**config.mk**
```make
export PLATFORM = asap7
export DESIGN_NAME = dc_fifo_read_ctrl_flat
export DESIGN_NICKNAME = d
export VERILOG_FILES = /design/src/rtl/dc_fifo_read_ctrl_pkg.sv /design/src/rtl/dc_fifo_read_ctrl_if.sv /design/src/rtl/dc_fifo_read_ctrl_sync_2ff.sv /design/src/rtl/dc_fifo_read_ctrl.sv /design/src/flat_wrapper.sv
export SDC_FILE = /design/constraint.sdc
export NUM_CORES = 1
export LEC_CHECK = 0
export ABC_CLOCK_PERIOD_IN_PS = 2140
export BUFFER_PORTS_ARGS = -buffer_cell BUFx2_ASAP7_75t_R
export CORE_ASPECT_RATIO = 1.2
export CORE_UTILIZATION = 55
export CORNER = WC
export CTS_CLUSTER_SIZE = 20
export DETAILED_ROUTE_END_ITERATION = 8
export MAX_ROUTING_LAYER = M5
export PLACE_DENSITY = 0.9
export SLEW_MARGIN = 0
export SYNTH_ARGS = -nofsm -noshare
export SYNTH_HDL_FRONTEND = slang
export SYNTH_HIERARCHICAL = 1
export SYNTH_MINIMUM_KEEP_SIZE = 0
export SYNTH_SLANG_ARGS = --single-unit
```
**constraint.sdc**
```tcl
# times in ps, capacitances in fF
create_clock -name clk -period 2140 [get_ports clk]
set_input_delay 428 -clock clk [delete_from_list [all_inputs] [get_ports clk]]
set_output_delay 428 -clock clk [all_outputs]
set_load 2 [all_outputs]
```
**src/rtl/dc_fifo_read_ctrl_pkg.sv**
```systemverilog
// Shared helpers for the dual-clock FIFO controllers (read and write side).
// Vector helpers operate on MAX_DEPTH-wide values; callers zero-extend in
// and truncate out, so any BUFFER_DEPTH up to MAX_DEPTH is supported.
package dc_fifo_read_ctrl_pkg;
  localparam int MAX_DEPTH = 64;

  // Ceiling log2; usable in parameter and port-width expressions.
  function automatic int log2(input int v);
    int r;
    r = 0;
    while ((1 << r) < v) r++;
    return r;
  endfunction

  // Rotate the low n bits of v left by one; bit n-1 wraps to bit 0.
  function automatic logic [MAX_DEPTH-1:0] rot_left(input logic [MAX_DEPTH-1:0] v,
                                                    input int n);
    logic [MAX_DEPTH-1:0] r;
    r = '0;
    for (int i = 0; i < MAX_DEPTH; i++)
      if (i < n) r[(i + 1) % n] = v[i];
    return r;
  endfunction

  // Number of set bits.
  function automatic int popcount(input logic [MAX_DEPTH-1:0] v);
    int c;
    c = 0;
    for (int i = 0; i < MAX_DEPTH; i++) c += int'(v[i]);
    return c;
  endfunction
endpackage

```
**src/rtl/dc_fifo_read_ctrl_if.sv**
```systemverilog
// Registered valid/ready output stream of the FIFO read controller.
interface dc_fifo_read_ctrl_if #(parameter int DATA_WIDTH = 32);
  logic                  valid;
  logic                  ready;
  logic [DATA_WIDTH-1:0] data;

  modport master (output valid, output data, input ready);
  modport slave  (input valid, input data, output ready);
endinterface

```
**src/rtl/dc_fifo_read_ctrl_sync_2ff.sv**
```systemverilog
// Per-bit two-flop synchronizer. Only safe for vectors whose bits change
// at most once per sampling window (toggle vectors), not for binary counts.
module dc_sync_2ff #(parameter int WIDTH = 8) (
  input  logic             clk,
  input  logic             rstn,
  input  logic [WIDTH-1:0] d,
  output logic [WIDTH-1:0] q
);
  logic [WIDTH-1:0] meta;

  // Two-stage capture of the foreign-domain vector.
  always_ff @(posedge clk or negedge rstn) begin
    if (!rstn) begin
      meta <= '0;
      q    <= '0;
    end else begin
      meta <= d;
      q    <= meta;
    end
  end
endmodule

```
**src/rtl/dc_fifo_read_ctrl.sv**
```systemverilog
// Consumer-domain read controller for the one-hot indexed dual-clock FIFO.
// Occupancy per entry is the XOR of the synchronized write toggle and the
// local read toggle; the output register acts as the EMPTY/HOLD state.
module dc_fifo_read_ctrl
  import dc_fifo_read_ctrl_pkg::*;
#(
  parameter int DATA_WIDTH   = 32,
  parameter int BUFFER_DEPTH = 8
) (
  input  logic                      clk,
  input  logic                      rstn,
  input  logic [BUFFER_DEPTH-1:0]   write_toggle,
  output logic [BUFFER_DEPTH-1:0]   read_toggle,
  output logic [BUFFER_DEPTH-1:0]   read_pointer,
  input  logic [DATA_WIDTH-1:0]     read_data,
  output logic [log2(BUFFER_DEPTH):0] fill_o,
  dc_fifo_read_ctrl_if.master       strm
);
  localparam int FILL_W = log2(BUFFER_DEPTH) + 1;

  logic [BUFFER_DEPTH-1:0] wtog_s;
  logic [BUFFER_DEPTH-1:0] read_toggle_next;
  logic [BUFFER_DEPTH-1:0] pointer_next;
  logic                    avail;
  logic                    load;

  dc_sync_2ff #(.WIDTH(BUFFER_DEPTH)) u_wtog_sync (
    .clk  (clk),
    .rstn (rstn),
    .d    (write_toggle),
    .q    (wtog_s)
  );

  // Pop decision: head entry occupied and output register free or draining.
  always_comb begin
    avail            = |((wtog_s ^ read_toggle) & read_pointer);
    load             = avail & (~strm.valid | strm.ready);
    read_toggle_next = load ? (read_toggle ^ read_pointer) : read_toggle;
    pointer_next     = BUFFER_DEPTH'(rot_left(MAX_DEPTH'(read_pointer), BUFFER_DEPTH));
  end

  // Output register, pointer, toggle and fill count; read_toggle has no
  // combinational path from ready so the write side can synchronize it.
  always_ff @(posedge clk or negedge rstn) begin
    if (!rstn) begin
      read_pointer <= BUFFER_DEPTH'(1);
      read_toggle  <= '0;
      strm.valid   <= 1'b0;
      strm.data    <= '0;
      fill_o       <= '0;
    end else begin
      read_toggle <= read_toggle_next;
      fill_o      <= FILL_W'(popcount(MAX_DEPTH'(wtog_s ^ read_toggle_next)));
      if (load) begin
        strm.data    <= read_data;
        strm.valid   <= 1'b1;
        read_pointer <= pointer_next;
      end else if (strm.ready) begin
        strm.valid <= 1'b0;
      end
    end
  end
endmodule

```
**src/flat_wrapper.sv**
```systemverilog
// flat-port wrapper written by rule: the top's interface ports become plain ports
module dc_fifo_read_ctrl_flat import dc_fifo_read_ctrl_pkg::*;
#(
  parameter int DATA_WIDTH   = 32,
  parameter int BUFFER_DEPTH = 8
)
  (clk, rstn, write_toggle, read_toggle, read_pointer, read_data, fill_o, strm_valid, strm_data, strm_ready);
  dc_fifo_read_ctrl_if #(.DATA_WIDTH(DATA_WIDTH)) strm_i ();
  input  logic clk;
  input  logic rstn;
  input  logic [BUFFER_DEPTH-1:0] write_toggle;
  output logic [BUFFER_DEPTH-1:0] read_toggle;
  output logic [BUFFER_DEPTH-1:0] read_pointer;
  input  logic [DATA_WIDTH-1:0] read_data;
  output logic [log2(BUFFER_DEPTH):0] fill_o;
  output wire logic [$bits(strm_i.valid)-1:0] strm_valid;
  output wire logic [$bits(strm_i.data)-1:0] strm_data;
  input wire logic [$bits(strm_i.ready)-1:0] strm_ready;
  assign strm_valid = strm_i.valid;
  assign strm_data = strm_i.data;
  assign strm_i.ready = strm_ready;
  dc_fifo_read_ctrl #(.DATA_WIDTH(DATA_WIDTH), .BUFFER_DEPTH(BUFFER_DEPTH)) u_core (.clk(clk), .rstn(rstn), .write_toggle(write_toggle), .read_toggle(read_toggle), .read_pointer(read_pointer), .read_data(read_data), .fill_o(fill_o), .strm(strm_i));
endmodule
```
==> results of run 1 <==
-- layer usage --
| metal | wire length [um] | global-route usage |
|---|---|---|
| M7 | 0 | - |
| M3 | 420 | 0.1788 |
| M5 | 57 | 0.04022 |
| M2 | 263 | 0.1578 |
| M4 | 68 | 0.03443 |
| M6 | 0 | - |
-- cell usage in the layout, fill, tap and decap left out, drive strengths merged --
| cell | instances |
|---|---|
| BUF | 111 |
| INV | 74 |
| DFFASRHQN | 69 |
| TIEHI | 69 |
| AND2 | 33 |
| AO21 | 31 |
| NAND2 | 17 |
| XNOR2 | 13 |
| XOR2 | 12 |
| OA21 | 11 |
| OAI22 | 4 |
| NOR2 | 4 |
| AND3 | 4 |
| FA | 4 |
| OR2 | 3 |
| OR4 | 1 |
| AOI21 | 1 |
| OAI21 | 1 |
-- registers in the layout, summed over array words and instances (netlist names) --
signal and cells:
u_core/strm.valid 1, u_core/strm.data 32, u_core/fill_o 4, u_core/read_toggle 8, u_core/u_wtog_sync/q 8, u_core/u_wtog_sync/meta 8
u_core/read_pointer 8
-- where the power goes --
group	total [mW]	internal (mW)	switching (mW)	leakage, nW
clock network	0.0167	0.00747	0.00921	20.4
registers	0.0201	0.0196	0.000427	138
logic	0.00756	0.00320	0.00385	507
total	0.0444	0.0303	0.0135	666
-- Yosys cell counts, drive strengths merged --
master	instances	share of area
AO21	31	0.063
INV	73	0.079
OAI21	1	0.0025
XNOR2	13	0.044
NOR2	4	0.0075
BUF	9	0.035
OAI22	4	0.012
OR4	1	0.0025
AOI21	1	0.0025
FA	4	0.017
AND3	4	0.0075
OA21	11	0.024
XOR2	12	0.041
TIEHI	2	0.0019
OR2	3	0.0056
NAND2	17	0.034
AND2	33	0.062
DFFASRHQN	69	0.56
-- layout make-up --
cell class              count  share of cell area
flip-flops and latches     69              0.4446
multi-input cells         139              0.2605
repair buffers             98              0.1217
inverters                  73             0.06270
tie cells                  69             0.05130
well taps                  74             0.03668
clock buffers              13             0.02131
clock inverters             1            0.001239
-- per-stage QoR --
| step | utilization | total power [mW] | cells | instance area [sq um] | setup slack, ps |
|---|---|---|---|---|---|
| after floorplan | - | 0.02562 | 359 | 49.81 | 1000 |
| after global placement | 0.6877 | 0.02814 | 522 | 57.50 | 811.4 |
| after CTS | 0.7036 | 0.04463 | 536 | 58.83 | 890.8 |
| after global routing | 0.7036 | 0.04604 | 536 | 58.83 | 851.8 |
| after detailed placement | 0.6877 | 0.02833 | 522 | 57.50 | 791.1 |
| final | 0.7036 | 0.04441 | 536 | 58.83 | 884.3 |
-- worst paths after layout --
kind	to	slack [ps]	depth (start not counted)
setup / recovery	u_core/fill_o[2]	884	16
min in group asynchronous	u_core/u_wtog_sync/q[6]	347	1
hold reg to reg	u_core/u_wtog_sync/q[1]	69	1
setup reg to reg	u_core/fill_o[2]	962	18
hold / removal	u_core/u_wtog_sync/q[1]	69	1
max in group asynchronous	u_core/read_pointer[0]	1548	2
-- logic make-up after synthesis --
| group | after synthesis | synth area share |
|---|---|---|
| flip-flops | 69 | 0.5580 |
| buffers and inverters | 82 | 0.1132 |
| adder cells (fa/ha/maj) | 4 | 0.01742 |
| AND/OR/NAND/NOR | 62 | 0.1188 |
| AO/OA/AOI/OAI | 48 | 0.1048 |
| XOR/XNOR | 25 | 0.08585 |
| other | 2 | 0.001866 |
==> flow_summary.yaml, run 1 <==
run_status:
  status: "completed"
setup_path:
  cp-start-kind: "input port"
  endpoint_kind: "register"
  crit_top_cell: "FAx1_ASAP7_75t_R"
  path_cells: "BUFx2 -> OA21x2 -> BUFx2 -> NAND2x1 -> XNOR2x2 -> FAx1 -> FAx1 -> INVx1 -> FAx1 -> INVx1 -> FAx1 -> NOR2x1 -> AND3x1 -> NAND2x1 -> AND3x1 -> AOI21x1"
  worst_setup_path_startpoint: "strm_ready"
  cp_data_required_time_ps: 2200
  reg2reg_from: "u_core/read_toggle[2]"
  critPathMaxFanout: 34
  worst-setup-path-type: "in -> reg"
  worstPathArrival_ps: 1315
  cp_slowest_cell: "BUFx2_ASAP7_75t_R"
  critical_path_buf_inv_count: 4
  worst_path_dominant_cell_family: "adder cells"
  timing.critical_path.slowest_cell_delay_ps: 111
die:
  top_level_ports: 96
  core-area_sq_um: 83.62
  floorplan.initialDensity: 0.5606
  rows: 37
  chipHeight_um: 12.11
  design.die.area_sq_um: 126.3
  fp.dieW_um: 10.43
timing:
  timing_worst_slew_pin_value_ps: 227.2
  layout_min_cycle_time_ps: 1256
  slew_viol_final: 0
  timing.slew.headroom: 0.2901
  finalSetupViolations: 0
  grt_setup_unrepaired: "false"
  maxClockFrequency_ghz: 0.7963
  hold-worst-slack_ps: 68.58
  timing.final.crit_share: 0.5868
  timing_hold_violations_final: 0
  timing.setup.tns_ps: 0
  fin_skew_ps: 9.479
layout:
  drive_gt1_frac: 0.4805
  area.growth.synth_to_final_pct: 25.50
  antenna_cells_inserted: 0
  seq_area_sq_um: 26.16
  total_area_of_multi_input_combinational_cells_sq_um: 15.32
  fillCellCount: 420
  fin_nets: 506
drt:
  drc: 0
  num_vias: 2970
  drt_pre_antenna_iters: 3
  drtIter0Drc: 77
  via_per_inst: 5.541
  avgRoutedWirePerCell_um: 1.509
  routed_wirelength_um: 809
  number_of_routed_nets_with_antenna_violations: 0
clocking:
  worstSkewPairLatency_ps: 94
  clk_pin_slew_ps: 49
  clkSinkCount: 69
  root_buffer: "BUFx2_ASAP7_75t_R"
  cts_hold_buffers: 0
  cts_tree: "built"
  tritoncts.num_buffers: 9
  total_setup_buffers_inserted_after_cts: 0
  ctsResizeCount: 0
  clock_path_buffers: 2
  ctsHtreeMaxLevel: 3
global_route:
  grt.total_usage: 0.1094
  vias_in_the_first_global_route: 2977
  grt_first_pass_wirelength_mm: 1.349
  overflow: 0
  grt_start_max_net_pins: 37
synthesis:
  ys_types: 25
  synth.ff_latch_count: 69
  yosysSeqAreaShare: 0.5580
  syn-instance-count: 292
  postSynthAreaPerCell_sq_um: 0.1605
  summed_instance_area_of_the_synthesized_netlist_sq_um: 46.88
  synth_warnings: 34
worst_hold_path:
  min_from: "u_core/u_wtog_sync/meta[1]"
  hold_path.class: "reg -> reg"
placed_design:
  detailedPlacementHpwl_um: 651.3
  port_buffers: 95
  gp_congestion: 0.5944
job:
  drv_cap: 0
power_and_ir_drop:
  power.density_cell_area_nw_per_um2: 754.8
  power.ir.vdd_worst_uv: 261.1
  p_leak_nw: 665.9
(Power assumes the default switching activity.)
==> run 2, diff against run 1 <==
--- a/config.mk
+++ b/config.mk
@@ -5,15 +5,15 @@
 export SDC_FILE = /design/constraint.sdc
 export NUM_CORES = 1
 export LEC_CHECK = 0
-export ABC_CLOCK_PERIOD_IN_PS = 2140
+export ABC_CLOCK_PERIOD_IN_PS = 1255
 export BUFFER_PORTS_ARGS = -buffer_cell BUFx2_ASAP7_75t_R
 export CORE_ASPECT_RATIO = 1.2
-export CORE_UTILIZATION = 55
+export CORE_UTILIZATION = 54
 export CORNER = WC
 export CTS_CLUSTER_SIZE = 20
 export DETAILED_ROUTE_END_ITERATION = 8
 export MAX_ROUTING_LAYER = M5
-export PLACE_DENSITY = 0.9
+export PLACE_DENSITY = 0.89
 export SLEW_MARGIN = 0
 export SYNTH_ARGS = -nofsm -noshare
 export SYNTH_HDL_FRONTEND = slang
==> constraint.sdc (replaced) <==
# times in ps, capacitances in fF
create_clock -name clk -period 1255 [get_ports clk]
set_input_delay 251 -clock clk [delete_from_list [all_inputs] [get_ports clk]]
set_output_delay 251 -clock clk [all_outputs]
set_load 2 [all_outputs]
==> run 2 against run 1 <==
  * First-iteration DRC count up 6.5%
  * Critical path depth rose by 2
  * Register-to-register slack got worse by 740 ps
  * Setup slack worse by 670 ps
  * Via count down 2.8%
  * Combinational power grew 65%
  * Sequential cell count is the same
  * Non-clock buffer count unchanged
  * Critical endpoint unchanged
  * Sequential power is 70% higher
  * Die area is 1.5% higher
  * Critical path type is now reg -> reg
  * Clock skew shrank 0.24 ps
==> flow_summary.yaml, run 2 (synthesized netlist as in run 1, its figures left out) <==
run_status:
  status: "completed"
power_and_ir_drop:
  power.density_cell_area_nw_per_um2: 1263
  power.ir.vdd_worst_uv: 345.5
  post-layout-total-power_mw: 0.07417
  p_leak_nw: 663.9
die:
  chipHeight_um: 12.21
  design.die.area_sq_um: 128.2
  floorplan.initialDensity: 0.5535
  rows: 37
  core-area_sq_um: 84.70
  fp.dieW_um: 10.51
  top_level_ports: 96
drt:
  avgRoutedWirePerCell_um: 1.530
  drt_pre_antenna_iters: 2
  detailroute.wirelength.m3_um: 408
  num_vias: 2888
  routed_wirelength_um: 820
  maxUsedRoutingLayer: "M5"
  drc: 0
  number_of_routed_nets_with_antenna_violations: 0
  drtIter0Drc: 82
  wire_length_the_detailed_router_placed_on_m2_um: 275
  via_per_inst: 5.388
  detailroute.wirelength.m4_um: 73
setup_path:
  endpoint_kind: "register"
  cp-start-kind: "register"
  critPathMaxFanout: 14
  worst-setup-path-type: "reg -> reg"
  cp_data_required_time_ps: 1319
  worstPathArrival_ps: 1102
clocking:
  tritoncts.num_buffers: 9
  worstSkewPairLatency_ps: 95
  clock_path_buffers: 2
  ctsHtreeMaxLevel: 3
  root_buffer: "BUFx2_ASAP7_75t_R"
  cts_tree: "built"
  ctsResizeCount: 0
  clk_pin_slew_ps: 49
  total_setup_buffers_inserted_after_cts: 0
  cts_hold_buffers: 0
  clkSinkCount: 69
layout:
  largest_reg_flops: 32
  layout.cells.most_common_list: "BUFx2_ASAP7_75t_R (108), DFFASRHQNx1_ASAP7_75t_R (69), TIEHIx1_ASAP7_75t_R (69)"
  final_core_util: 0.6936
  drive_gt1_frac: 0.4805
  fin_nets: 506
  area.growth.synth_to_final_pct: 25.32
  design_area_sq_um: 58.74
  most_common_cell_after_layout_fill_and_taps_aside: "BUFx2_ASAP7_75t_R"
  fillCellCount: 433
  finalNonFillerCells: 536
  antenna_cells_inserted: 0
  largest_register: "u_core/strm.data"
  total_area_of_multi_input_combinational_cells_sq_um: 15.32
  seq_area_sq_um: 26.16
timing:
  maxClockFrequency_ghz: 0.9634
  final.setup.worst_slack_ps: 217.0
  hold-worst-slack_ps: 64.36
  slew_viol_final: 0
  timing.setup.tns_ps: 0
  fin_skew_ps: 9.239
  timing_worst_slew_pin_value_ps: 228.6
  grt_setup_unrepaired: "false"
  timing.final.crit_share: 0.8271
  timing.slew.headroom: 0.2856
  layout_min_cycle_time_ps: 1038
  finalSetupViolations: 0
  timing_hold_violations_final: 0
worst_hold_path:
  hold_path.class: "reg -> reg"
job:
  drv_cap: 0
placed_design:
  gp_congestion: 0.6060
  dpl_worst_slack_ps: 220.7
  detailed_place.area_sq_um: 57.50
  placed_cells: 522
  detailedPlacementHpwl_um: 659.7
  port_buffers: 95
global_route:
  vias_in_the_first_global_route: 2860
  grt.total_usage: 0.1071
  grt_first_pass_wirelength_mm: 1.324
  overflow: 0
  grt_start_max_net_pins: 43
run 2: layer usage:
metal  global-route usage  up-vias
M1                      -     1106
M3                 0.1707      168
M6                      -        0
M5                0.03996        0
M7                      -        -
M4                0.03784       64
M2                 0.1553     1550
run 2: path summary, 6_finish.rpt:
| check | startpoint | to | slack, ps | cells past startpoint |
|---|---|---|---|---|
| worst max-delay path | u_core/u_wtog_sync/q[2] | u_core/fill_o[2] | 217 | 18 |
| worst min-delay path | u_core/u_wtog_sync/meta[2] | u_core/u_wtog_sync/q[2] | 64 | 1 |
| worst max register to register | u_core/u_wtog_sync/q[2] | u_core/fill_o[2] | 217 | 18 |
| worst min register to register | u_core/u_wtog_sync/meta[2] | u_core/u_wtog_sync/q[2] | 64 | 1 |
| max in group asynchronous | rstn | u_core/read_pointer[0] | 835 | 2 |
| min in group asynchronous | rstn | u_core/read_pointer[6] | 169 | 1 |
run 2: cell type report:
cell class / instances / area share
Clock buffer: 13 / 0.01961
Clock inverter: 1 / 0.001489
Inverter: 73 / 0.06279
Multi-Input combinational cell: 139 / 0.2609
Sequential cell: 69 / 0.4453
Tap cell: 74 / 0.03673
Tie cell: 69 / 0.05138
Timing Repair Buffer: 98 / 0.1219
run 2: worst max-delay path: stages, from the launching register on:
cell	delay, ps
DFFASRHQNx1_ASAP7_75t_R	108
INVx3_ASAP7_75t_R	18
XOR2x1_ASAP7_75t_R	50
OAI22x1_ASAP7_75t_R	26
OR4x2_ASAP7_75t_R	90
OA21x2_ASAP7_75t_R	70
NAND2x1_ASAP7_75t_R	46
XNOR2x2_ASAP7_75t_R	64
FAx1_ASAP7_75t_R	104
FAx1_ASAP7_75t_R	78
INVx1_ASAP7_75t_R	31
FAx1_ASAP7_75t_R	30
INVx1_ASAP7_75t_R	27
FAx1_ASAP7_75t_R	106
NOR2x1_ASAP7_75t_R	44
AND3x1_ASAP7_75t_R	47
NAND2x1_ASAP7_75t_R	14
AND3x1_ASAP7_75t_R	29
AOI21x1_ASAP7_75t_R	19
run 2: where the power goes:
part / internal (mW) / leakage [nW] / switching (mW)
Combinational: 0.00546 / 507 / 0.00655
Clock: 0.0113 / 18.4 / 0.0161
Sequential: 0.0334 / 138 / 0.000685
==> run 3, diff against run 2 <==
--- a/config.mk
+++ b/config.mk
@@ -5,7 +5,7 @@
 export SDC_FILE = /design/constraint.sdc
 export NUM_CORES = 1
 export LEC_CHECK = 0
-export ABC_CLOCK_PERIOD_IN_PS = 1255
+export ABC_CLOCK_PERIOD_IN_PS = 1010
 export BUFFER_PORTS_ARGS = -buffer_cell BUFx2_ASAP7_75t_R
 export CORE_ASPECT_RATIO = 1.2
 export CORE_UTILIZATION = 54
==> constraint.sdc (replaced) <==
# times in ps, capacitances in fF
create_clock -name clk -period 1010 [get_ports clk]
set_input_delay 202 -clock clk [delete_from_list [all_inputs] [get_ports clk]]
set_output_delay 202 -clock clk [all_outputs]
set_load 2 [all_outputs]
==> run 3 against run 2 <==
  * Total power up 32%
  * Clock power up 42%
  * Clock-buffer cell count unchanged
  * Global-route usage up 0.11 points
  * Sequential cell count unchanged
  * Critical path depth unchanged
  * Combinational power up 29%
  * First-iteration DRC count unchanged
  * Die area unchanged
  * Maximum frequency up 6.5%
  * Largest cell class unchanged
  * Highest routed layer unchanged
==> flow_summary.yaml, run 3 (synthesized netlist as in run 1, its figures left out) <==
drt:
  routed_wirelength_um: 818
  drtIter0Drc: 82
  drc: 0
  number_of_routed_nets_with_antenna_violations: 0
  detailroute.wirelength.m4_um: 74
  detailroute.wirelength.m3_um: 390
  maxUsedRoutingLayer: "M5"
  wire_length_the_detailed_router_placed_on_m2_um: 281
  num_vias: 2899
  avgRoutedWirePerCell_um: 1.512
  via_per_inst: 5.359
  drt_pre_antenna_iters: 2
layout:
  layout.cells.most_common_list: "BUFx2_ASAP7_75t_R (111), DFFASRHQNx1_ASAP7_75t_R (69), TIEHIx1_ASAP7_75t_R (69)"
  area.growth.synth_to_final_pct: 26.50
  antenna_cells_inserted: 0
  largest_reg_flops: 32
  fin_nets: 510
  final_core_util: 0.7001
  drive_gt1_frac: 0.4861
  finalNonFillerCells: 541
  most_common_cell_after_layout_fill_and_taps_aside: "BUFx2_ASAP7_75t_R"
  largest_register: "u_core/strm.data"
  design_area_sq_um: 59.30
power_and_ir_drop:
  pwr-share-seq: 0.435
  p_clk_frac: 0.400
  p_leak_nw: 676.4
  power.ir.vdd_worst_uv: 521.8
  power_report.internal_total_mw: 0.06693
  power.density_cell_area_nw_per_um2: 1645
  power.switching_fraction: 0.3070
  power.share.combinational: 0.165
  total_switching_power_mw: 0.02995
placed_design:
  gp_congestion: 0.5843
  detailed_place.area_sq_um: 57.72
  placed_cells: 525
  detailedPlacementHpwl_um: 662.5
  port_buffers: 95
setup_path:
  cp-start-kind: "register"
  worst_setup_path_startpoint: "u_core/u_wtog_sync/q[2]"
  reg2reg_from: "u_core/u_wtog_sync/q[2]"
  critPathMaxFanout: 10
  endpoint_kind: "register"
  cp_data_required_time_ps: 1078
  worst-setup-path-type: "reg -> reg"
  r2r_setup_slack_ps: 35
  crit_end: "u_core/fill_o[2]"
  reg2regPathDepth: 18
  worstPathArrival_ps: 1043
  timing.rr.end: "u_core/fill_o[2]"
clocking:
  cts_hold_buffers: 0
  cts_tree: "built"
  tritoncts.num_buffers: 9
  ctsResizeCount: 0
  clk_pin_slew_ps: 49
  ctsHtreeMaxLevel: 3
  worstSkewPairLatency_ps: 96
  clock_path_buffers: 2
  total_setup_buffers_inserted_after_cts: 0
  clkSinkCount: 69
  root_buffer: "BUFx2_ASAP7_75t_R"
die:
  floorplan.initialDensity: 0.5535
  fp.dieW_um: 10.51
  design.die.area_sq_um: 128.2
  chipHeight_um: 12.21
  core-area_sq_um: 84.70
  top_level_ports: 96
  rows: 37
run_status:
  status: "completed"
timing:
  finalSetupViolations: 0
  timing.final.crit_share: 0.9653
  fin_skew_ps: 9.638
  maxClockFrequency_ghz: 1.026
  slew_viol_final: 0
  layout_min_cycle_time_ps: 974.9
  timing.slew.headroom: 0.3336
  timing_hold_violations_final: 0
  timing.setup.tns_ps: 0
  timing_worst_slew_pin_value_ps: 213.2
global_route:
  vias_in_the_first_global_route: 2912
  grt_start_max_net_pins: 38
  grt.total_usage: 0.1083
  overflow: 0
  grt_first_pass_wirelength_mm: 1.341
worst_hold_path:
  hold_path.class: "reg -> reg"
job:
  drv_cap: 0
[run 3: cell types whose count changed in the layout (fill, tap and decap cells not counted)]
cell / previous run / this run
BUFx10_ASAP7_75t_R: 0 / 3
BUFx2_ASAP7_75t_R: 108 / 111
BUFx8_ASAP7_75t_R: 2 / 0
INVx3_ASAP7_75t_R: 16 / 17
[run 3: final cells by class]
| cell class | count | area, sq um |
|---|---|---|
| Sequential cell | 69 | 26.16 |
| Fill cell | 422 | 25.40 |
| Multi-Input combinational cell | 139 | 15.32 |
| Timing Repair Buffer | 102 | 7.450 |
| Inverter | 73 | 3.689 |
| Tie cell | 69 | 3.018 |
| Tap cell | 74 | 2.158 |
| Clock buffer | 13 | 1.341 |
| Clock inverter | 2 | 0.1604 |
[run 3: critical path: stages, from the launching register on]
cell	delay (ps)
DFFASRHQNx1_ASAP7_75t_R	108
INVx3_ASAP7_75t_R	18
XOR2x1_ASAP7_75t_R	48
OAI22x1_ASAP7_75t_R	26
OR4x2_ASAP7_75t_R	74
OA21x2_ASAP7_75t_R	54
NAND2x1_ASAP7_75t_R	41
XNOR2x2_ASAP7_75t_R	63
FAx1_ASAP7_75t_R	106
FAx1_ASAP7_75t_R	70
INVx1_ASAP7_75t_R	32
FAx1_ASAP7_75t_R	38
INVx1_ASAP7_75t_R	27
FAx1_ASAP7_75t_R	92
NOR2x1_ASAP7_75t_R	42
AND3x1_ASAP7_75t_R	46
NAND2x1_ASAP7_75t_R	14
AND3x1_ASAP7_75t_R	28
AOI21x1_ASAP7_75t_R	19
[run 3: power by group through the flow]
stage               sequential, mW  combinational (mW)  clock (mW)
floorplan                   0.0437             0.00993           0
global placement            0.0438              0.0155           0
detailed placement          0.0438              0.0157           0
CTS                         0.0425              0.0158      0.0395
global route                0.0425              0.0170      0.0418
finish                      0.0425              0.0161      0.0390
[run 3: stage by stage]
stage	hold slack, ps	total power, mW	setup WS [ps]
after CTS	66.44	0.09775	21.01
final	65.32	0.09755	35.10
after floorplan	74.25	0.05366	34.13
after global placement	74.55	0.05926	55.29
after global routing	69.12	0.1014	-2.715
after detailed placement	74.86	0.05954	26.49
[run 3: how the worst min path moves through the flow]
stage | startpoint | end | slack [ps] | depth (start not counted)
4_1_cts | u_core/u_wtog_sync/meta[6] | u_core/u_wtog_sync/q[6] | 66 | 1
2_1_floorplan | u_core/u_wtog_sync/meta[0] | u_core/u_wtog_sync/q[0] | 74 | 1
3_5_place_dp | u_core/u_wtog_sync/meta[3] | u_core/u_wtog_sync/q[3] | 75 | 1
6_report | u_core/u_wtog_sync/meta[6] | u_core/u_wtog_sync/q[6] | 65 | 1
5_1_grt | u_core/u_wtog_sync/meta[6] | u_core/u_wtog_sync/q[6] | 69 | 1
3_3_place_gp | u_core/u_wtog_sync/meta[3] | u_core/u_wtog_sync/q[3] | 75 | 1
[run 3: metal layers]
metal / track usage / vias to the layer above
M1: - / 1115
M2: 0.1671 / 1538
M3: 0.1616 / 182
M4: 0.03280 / 64
M5: 0.04971 / 0
M6: - / 0
M7: - / -
